<file path="config.mk">
export PLATFORM = asap7
export DESIGN_NAME = zbt_frame_writer
export DESIGN_NICKNAME = d
export VERILOG_FILES = /design/src/rtl/zbt_frame_writer.sv
export SDC_FILE = /design/constraint.sdc
export NUM_CORES = 1
export LEC_CHECK = 0
export ABC_AREA = 1
export BUFFER_PORTS_ARGS = -buffer_cell BUFx2_ASAP7_75t_R
export CORE_MARGIN = 2
export CORE_UTILIZATION = 25
export CORNER = TC
export DETAILED_ROUTE_END_ITERATION = 6
export PLACE_DENSITY_LB_ADDON = 0.25
export SKIP_LAST_GASP = 1
export SLEW_MARGIN = 20
export SYNTH_ARGS = -nofsm -noshare
export SYNTH_HDL_FRONTEND = slang
export SYNTH_SLANG_ARGS = --single-unit
</file>
<file path="constraint.sdc">
# times in ps, capacitances in fF
create_clock -name clk -period 340 [get_ports clk]
set_input_delay 0 -clock clk [delete_from_list [all_inputs] [get_ports clk]]
set_output_delay 0 -clock clk [all_outputs]
set_load 2 [all_outputs]
</file>
<file path="src/rtl/zbt_frame_writer.sv">
// Buffers packed 36-bit pixel words from zbt_image_writer in a small FIFO and
// writes them to ZBT SRAM at sequential addresses on wr_grant cycles, one frame at a time.
module zbt_frame_writer #(
    parameter int ADDR_WIDTH  = 19,
    parameter int BASE_ADDR   = 0,
    parameter int FRAME_WORDS = 19200,
    parameter int FIFO_DEPTH  = 4
) (
    input  logic                  clk,
    input  logic                  reset,
    input  logic                  frame_start,
    input  logic                  new_input,
    input  logic [35:0]           image_data_zbt,
    input  logic                  wr_grant,
    output logic                  zbt_we,
    output logic [ADDR_WIDTH-1:0] zbt_addr,
    output logic [35:0]           zbt_write_data,
    output logic                  frame_done,
    output logic                  overflow,
    output logic                  busy
);
    localparam int PTR_W = (FIFO_DEPTH > 1) ? $clog2(FIFO_DEPTH) : 1;
    localparam int CNT_W = $clog2(FIFO_DEPTH + 1);
    localparam int IDX_W = (FRAME_WORDS > 1) ? $clog2(FRAME_WORDS) : 1;

    localparam logic [IDX_W-1:0]      LAST_IDX = IDX_W'(FRAME_WORDS - 1);
    localparam logic [CNT_W-1:0]      FULL_CNT = CNT_W'(FIFO_DEPTH);
    localparam logic [ADDR_WIDTH-1:0] BASE     = ADDR_WIDTH'(BASE_ADDR);

    typedef enum logic {
        IDLE,
        ACTIVE
    } state_t;

    state_t           state;
    logic [35:0]      fifo_mem [FIFO_DEPTH];
    logic [PTR_W-1:0] rd_ptr;
    logic [PTR_W-1:0] wr_ptr;
    logic [CNT_W-1:0] count;
    logic [IDX_W-1:0] index;

    logic active;
    logic fifo_empty;
    logic fifo_full;
    logic pop;
    logic last_pop;
    logic push;
    logic drop;

    // A full FIFO still accepts a word when the head leaves in the same cycle.
    // Words arriving with frame_start belong to neither frame and are discarded.
    assign active     = (state == ACTIVE);
    assign fifo_empty = (count == '0);
    assign fifo_full  = (count == FULL_CNT);
    assign pop        = active && wr_grant && !fifo_empty;
    assign last_pop   = pop && (index == LAST_IDX);
    assign push       = active && !frame_start && new_input && (!fifo_full || pop);
    assign drop       = active && !frame_start && new_input && fifo_full && !pop;

    always_ff @(posedge clk) begin
        if (push) begin
            fifo_mem[wr_ptr] <= image_data_zbt;
        end
    end

    always_ff @(posedge clk or posedge reset) begin
        if (reset) begin
            state          <= IDLE;
            busy           <= 1'b0;
            rd_ptr         <= '0;
            wr_ptr         <= '0;
            count          <= '0;
            index          <= '0;
            zbt_we         <= 1'b0;
            zbt_addr       <= BASE;
            zbt_write_data <= '0;
            frame_done     <= 1'b0;
            overflow       <= 1'b0;
        end else begin
            zbt_we     <= pop;
            frame_done <= last_pop;
            if (pop) begin
                zbt_addr       <= BASE + ADDR_WIDTH'(index);
                zbt_write_data <= fifo_mem[rd_ptr];
            end

            // A write popped this cycle still goes out even when the frame restarts.
            if (frame_start) begin
                state    <= ACTIVE;
                busy     <= 1'b1;
                rd_ptr   <= '0;
                wr_ptr   <= '0;
                count    <= '0;
                index    <= '0;
                overflow <= 1'b0;
            end else if (last_pop) begin
                state  <= IDLE;
                busy   <= 1'b0;
                rd_ptr <= '0;
                wr_ptr <= '0;
                count  <= '0;
                index  <= '0;
            end else begin
                if (push) begin
                    wr_ptr <= wr_ptr + PTR_W'(1);
                end
                if (pop) begin
                    rd_ptr <= rd_ptr + PTR_W'(1);
                    index  <= index + IDX_W'(1);
                end
                if (push && !pop) begin
                    count <= count + CNT_W'(1);
                end else if (pop && !push) begin
                    count <= count - CNT_W'(1);
                end
                if (drop) begin
                    overflow <= 1'b1;
                end
            end
        end
    end

endmodule
</file>
==> metrics, run 1 <==
status=finished clean; number of global-route vias before repair=9,154; DR WL/cell=between 2 and 2.5 um; TritonCTS clock tree=built; CTS buffer count=15; Gate power share=0.357; diode count=0; Starting Density=0.254; Final Skew=about 7 ps; worst slew pin tran=212 ps; largest net degree at the start of global routing=75; relative slew slack=0.339; num rows=88; die area=around 790 um^2; H-tree levels=1; Critical Path Max Stage Delay=approximately 72 ps; Nets=1,394; count of final setup violators=0; internal power=1.87 mW; Vias=9,782; RSZ-0062 raised after global routing=no; Simple-Gate Fraction of Synth Area=0.144; initial DRC count=approximately 120; Final ANT Viol Nets=0; critical path buffer and inverter count=3; synth top area cells=DFFHQNx1, DFFASRHQNx1, AO21x1, NOR2x1, AO21x2; Seq cells post-synth=~220; Synth Cell Area=between 100 and 150 um^2; Net Sw Frac=0.321; post-synth top area share=0.290; Slew Limit Fails=0; Net Sw Power=around 0.88 mW; Worst Reg2Reg Path Length in Cells=8; Peak VDD IR=3.92 mV; Pwr Total=approximately 2.8 mW; clock power share=0.221; critical path arrival=399 ps; LEAKAGE=139 nW; Die X=~28 um; gr ovfl total=0; largest family of logic cells by synthesized area=compound AO/OA/AOI/OAI gates; Worst Hold Depth=5; Max-Cap Viols=0; register share of total power=0.421; IO Pins=100; final core utilization=0.304; delay-heaviest family, CP=simple AND/OR/NAND/NOR gates; Pre-antenna DRT Iters=3; post-synth top area cell=DFFHQNx1; critical-path cell list=INVx3, NAND3x1, AOI21x1, AND3x1, BUFx6f, NOR2x1, AO21x2, BUFx2; HP Class=primary input to flip-flop; fin crit period=about 320 ps; Die H=28.1 um; Worst R2R End=fifo_mem[0][31]; r2r setup slk=16 ps; CP Class=flip-flop to flip-flop; Seq/Total Area, Yosys=0.491; Worst Path Max Fanout=46; clock buffer depth=3; placer's final routability congestion estimate=0.524; Worst setup SP type=flip-flop; Hold Fails Final Rpt=0; latest clock arrival within the worst-skew pair=about 82 ps; Hold WS=around 2.7 ps; final setup margin=15.8 ps; Yosys warning total=1; Tot GR Track Use=0.0489; xor/xnor share of the synthesized area=0.00674; DR vias/cell=~6.4; Critical Path Stages=8; fraction of the mapped netlist area in compound gates=0.271; dpl hpwl=2010 um; slowest CP cell=DFFASRHQNx1; area share of fa/ha/maj cells after synthesis=0; drt drc=0; async set-or-reset flop fraction in the synthesized netlist=0.348; worst endpoint required time=around 420 ps; clk sink count=between 200 and 250; setup slack at placement=48.8 ps; # resized after CTS=0; Hold EP=fifo_mem[2][20]; Avg Cell Area, Syn=0.142 um^2; Synth Flop Type=DFFHQNx1; most common library cells after synthesis=AO21x1, NOR2x1, DFFHQNx1; count leader, synth=AO21x1; PortBufs=between 90 and 100; Hold Startpoint=image_data_zbt[20]; Post-Syn Instances=1,020; Synth cell types=36; first-pass GRT wire length=5070 um; FMAX=~3 GHz; endpoint class of the critical path=flip-flop; postcts setup bufs=0; Root Driver=BUFx8; final wirelength=3280 um; share of cells above drive strength 1=0.370; CTS clk-pin slew, worst paths=16 ps; pwr/cell area=15,900 nW/um^2; Layout area overhead=19.9%; reg-to-reg startpoint=active; Period Utilization, post-route=0.953; Core ar.=~570 um^2; sum of negative setup slack=0 ps
==> worst reg2reg max path, delay by kind of cell, from the launching register on <==
kind,cells,stage delay [ps]
flip-flops,1,72
buffers and inverters,3,75
AO/OA/AOI/OAI,2,57
AND/OR/NAND/NOR,3,113
==> area by class of cell <==
type,instances,area [um^2]
tie,81,3.54
sequential,221,71.2
clock buffer,22,5.39
multi-input combinational,642,61.1
tap,176,5.13
fill,2668,397
timing repair buffer,308,23.4
clock inverter,3,0.248
inverter,84,3.82
==> cells in the final DEF, fill, tap and decap left out, types with 10 or more instances in the layout <==
| cell type | Yosys | final |
|---|---|---|
| BUFx2 | 31 | 291 |
| AO21x1 | 209 | 209 |
| NOR2x1 | 175 | 175 |
| DFFHQNx1 | 144 | 144 |
| AO21x2 | 135 | 135 |
| INVx1 | 80 | 77 |
| DFFASRHQNx1 | 77 | 77 |
| TIEHIx1 | 1 | 77 |
| OAI21x1 | 42 | 42 |
| NAND2x1 | 17 | 17 |
| BUFx16f | 0 | 12 |
| BUFx3 | 18 | 12 |
| AOI21x1 | 10 | 10 |
| AND3x1 | 10 | 10 |
==> repair_timing <==
item                                    in CTS  in global routing
endpoints found under the setup margin       0                  0
hold endpoints to repair                   216                  5
hold buffers                               189                  3
==> worst max-delay path by stage <==
stage                        start              end  slack (ps)
final                       active  fifo_mem[0][31]          16
after detailed placement    active         count[2]          49
after floorplan           count[0]        wr_ptr[1]          63
after global routing        active  fifo_mem[0][31]           2
after CTS                   active  fifo_mem[2][29]          30
after global placement      active         count[2]          49
==> stage by stage <==
step                instance area, um^2  std cells
floorplan                           148       1099
global route                        174       1537
CTS                                 174       1534
finish                              174       1537
global placement                    154       1320
detailed placement                  154       1320
==> sequential cells by signal, summed over array words and instances (netlist names) <==
name / cells
fifo_mem: 144
zbt_write_data: 36
index: 15
active: 1
count: 3
rd_ptr: 2
zbt_we: 1
overflow: 1
frame_done: 1
zbt_addr: 15
wr_ptr: 2
==> power by group through the flow <==
stage	Sequential, mW	Clock [mW]	Combinational (mW)
global placement	1.18	0	0.937
floorplan	1.17	0	0.769
global route	1.17	0.647	1.05
CTS	1.16	0.625	0.999
finish	1.16	0.610	0.985
detailed placement	1.18	0	0.937
==> layer usage <==
metal  vias up  wire length, um  part of all wire  GRT usage
M7           -                0                 0          0
M6           0                0                 0          0
M5           0               88             0.027    0.00938
M4          75              166             0.051     0.0106
M3         316             1560              0.48     0.0993
M2        5459             1460              0.45      0.117
M1        3932                -                 -          -
==> cell families after synthesis <==
family | after synthesis
AO/OA/AOI/OAI | 406
XOR/XNOR | 6
buffers and inverters | 155
flip-flops | 221
other | 2
AND/OR/NAND/NOR | 230
No activity file was read; power rests on OpenSTA's default activity.
==> run 2: changes to the inputs <==
- PLACE_DENSITY: not set -> 0.43
- PLACE_DENSITY_LB_ADDON: 0.25 -> not set
==> run 2 against run 1 <==
Compared with the run above:
- cell count up 0.46%
- sequential cell count unchanged
- clock power barely moved
- design area rose by 0.51%
- global-route usage up 0.16 points
- clock skew increased by 0.84 ps
- combinational power is 1% lower
- die area did not move
- sequential share of layout area fell by 0.21 points
- first-iteration DRC count increased by 75%
- sequential power hardly changed
- power decreased by 0.37%
==> metrics, run 2 (same netlist as run 1, synthesis figures left out) <==
CTS clk-pin slew, worst paths=16 ps (about the same); Hold Startpoint=image_data_zbt[19]; gr ovfl total=0 (unchanged); Root Driver=BUFx8; register area=71.2 um^2 (unchanged); Pre-antenna DRT Iters=3 (unchanged); CP Class=flip-flop to flip-flop; Top Registers=fifo_mem x144, zbt_write_data x36; placed cell count=1,322 (+0.15%); Top Metal Used=M5; fin crit period=318 ps (-6.11 ps); final setup margin=22.0 ps (+6.11 ps); share of cells above drive strength 1=0.373 (+0.00323); Tot GR Track Use=0.0505 (+0.00164); r2r setup slk=22 ps (+6 ps); pwr/cell area=15,700 nW/um^2 (-0.88%); Die X=28.1 um (unchanged); multi-input gate area in the final layout=61.1 um^2 (unchanged); status=finished clean; Worst R2R End=fifo_mem[1][28]; clock buffer depth=3 (unchanged); Final ANT Viol Nets=0 (unchanged); Core ar.=571 um^2 (unchanged); Net Sw Power=0.882 mW (-0.25%); Vias=9,687 (-0.97%); Worst Hold Depth=5 (unchanged); clk sink count=221 (unchanged); Net Sw Frac=0.321 (+0.000402); LEAKAGE=141 nW (+1.5%); TritonCTS clock tree=built; Gate power share=0.354 (-0.003); Hold EP=fifo_mem[1][19]; latest clock arrival within the worst-skew pair=83 ps (about the same); sum of negative setup slack=0 ps (unchanged); final wirelength=3350 um (+2.2%); RSZ-0062 raised after global routing=no; Period Utilization, post-route=0.935 (-0.0180); fin cells=1,544 (+0.46%); largest net degree at the start of global routing=75 (unchanged); setup slack at placement=32.1 ps (-16.7 ps); M2 wire length=1530 um (+4.4%); internal power=1.86 mW (-0.43%); Final Skew=7.64 ps (+0.839 ps); diode count=0 (unchanged); PortBufs=95 (unchanged); relative slew slack=0.470 (+0.131); endpoint class of the critical path=flip-flop; dpl hpwl=2080 um (+3.4%); num rows=88 (unchanged); final core utilization=0.306 (+0.00156); number of global-route vias before repair=9,270 (+1.3%); clock power share=0.223 (+0.002); Reg with most FFs=fifo_mem; Worst Reg2Reg Path Length in Cells=8 (unchanged); Nets=1,401 (+0.50%); initial DRC count=212 (+75%); count of final setup violators=0 (unchanged); commonest non-fill, non-tap cell in the layout=BUFx2; Design Area, Final=175 um^2 (+0.51%); H-tree levels=1 (unchanged); worst slew pin tran=170 ps (-41.9 ps); drt drc=0 (unchanged); worst endpoint required time=417 ps (+2 ps); Placement Cell Area=154 um^2 (+0.11%); Hold WS=2.76 ps (+0.0677 ps); placer's final routability congestion estimate=0.530 (+1.0%); Fillers=2,713 (+1.7%); DR WL/cell=2.17 um (+1.7%); DR vias/cell=6.27 (-1.4%); die area=789 um^2 (unchanged); postcts setup bufs=0 (unchanged); max reg flops=144 (unchanged); register share of total power=0.423 (+0.002); DR WL M3=1590 um (+2.3%); Max-Cap Viols=0 (unchanged); Hold Fails Final Rpt=0 (unchanged); Worst setup SP type=flip-flop; first-pass GRT wire length=5190 um (+2.4%); Die H=28.1 um (unchanged); Worst Path Max Fanout=55 (+20%); critical path arrival=395 ps (-4 ps); Slew Limit Fails=0 (unchanged); HP Class=primary input to flip-flop; Layout area overhead=20.5%; IO Pins=100 (unchanged); FMAX=3.14 GHz (+1.9%); Starting Density=0.254 (unchanged); reg-to-reg startpoint=active; DR WL M4=136 um (-18%); most frequent cells in the layout=BUFx2, AO21x1, NOR2x1; Peak VDD IR=3.82 mV (-2.4%); Pwr Total=2.75 mW (-0.37%); CTS buffer count=15 (unchanged)
run 2: cell count changes in the layout (fill, tap and decap cells not counted):
cell | before | now
BUFx12f | 0 | 2
BUFx8 | 4 | 3
BUFx4 | 0 | 1
BUFx10 | 2 | 1
BUFx2 | 291 | 293
BUFx3 | 12 | 13
BUFx4f | 1 | 2
BUFx6f | 7 | 9
run 2: worst max path at each step:
stage,slack (ps),startpoint,end
2_1_floorplan,63,count[0],wr_ptr[1]
3_5_place_dp,32,count[0],index[6]
6_report,22,active,fifo_mem[1][28]
3_3_place_gp,33,active,index[8]
4_1_cts,26,active,index[8]
5_1_grt,5,count[0],fifo_mem[1][28]
run 2: layer usage:
layer  vias up  GRT usage
M1        3946          -
M2        5400      0.121
M3         259      0.104
M4          82     0.0102
M5           0    0.00913
M6           0          0
M7           -          0
run 2: power by group through the flow:
stage / registers, mW / clock network, mW / logic [mW]
2_1_floorplan: 1.17 / 0 / 0.769
3_3_place_gp: 1.19 / 0 / 0.937
3_5_place_dp: 1.18 / 0 / 0.940
4_1_cts: 1.16 / 0.626 / 0.992
5_1_grt: 1.17 / 0.649 / 1.04
6_report: 1.16 / 0.612 / 0.973
run 2: area by class of cell:
class	count	area share
tie cells	81	0.0203
clock inverters	3	0.00142
flip-flops and latches	221	0.407
repair buffers	315	0.139
well taps	176	0.0294
inverters	84	0.0219
clock buffers	22	0.0307
multi-input cells	642	0.350
run 2: repair_timing:
item	4_1_cts	5_1_grt
gates resized for setup	0	0
endpoints found under the hold margin	213	0
hold buffers	195	0
run 2: worst max-delay path: stages, from the launching register on:
cell	delay [ps]
DFFASRHQNx1	72
INVx3	21
NAND3x1	19
AOI21x1	29
AND3x1	38
BUFx6f	38
NOR2x1	23
AO21x2	28
BUFx2	19
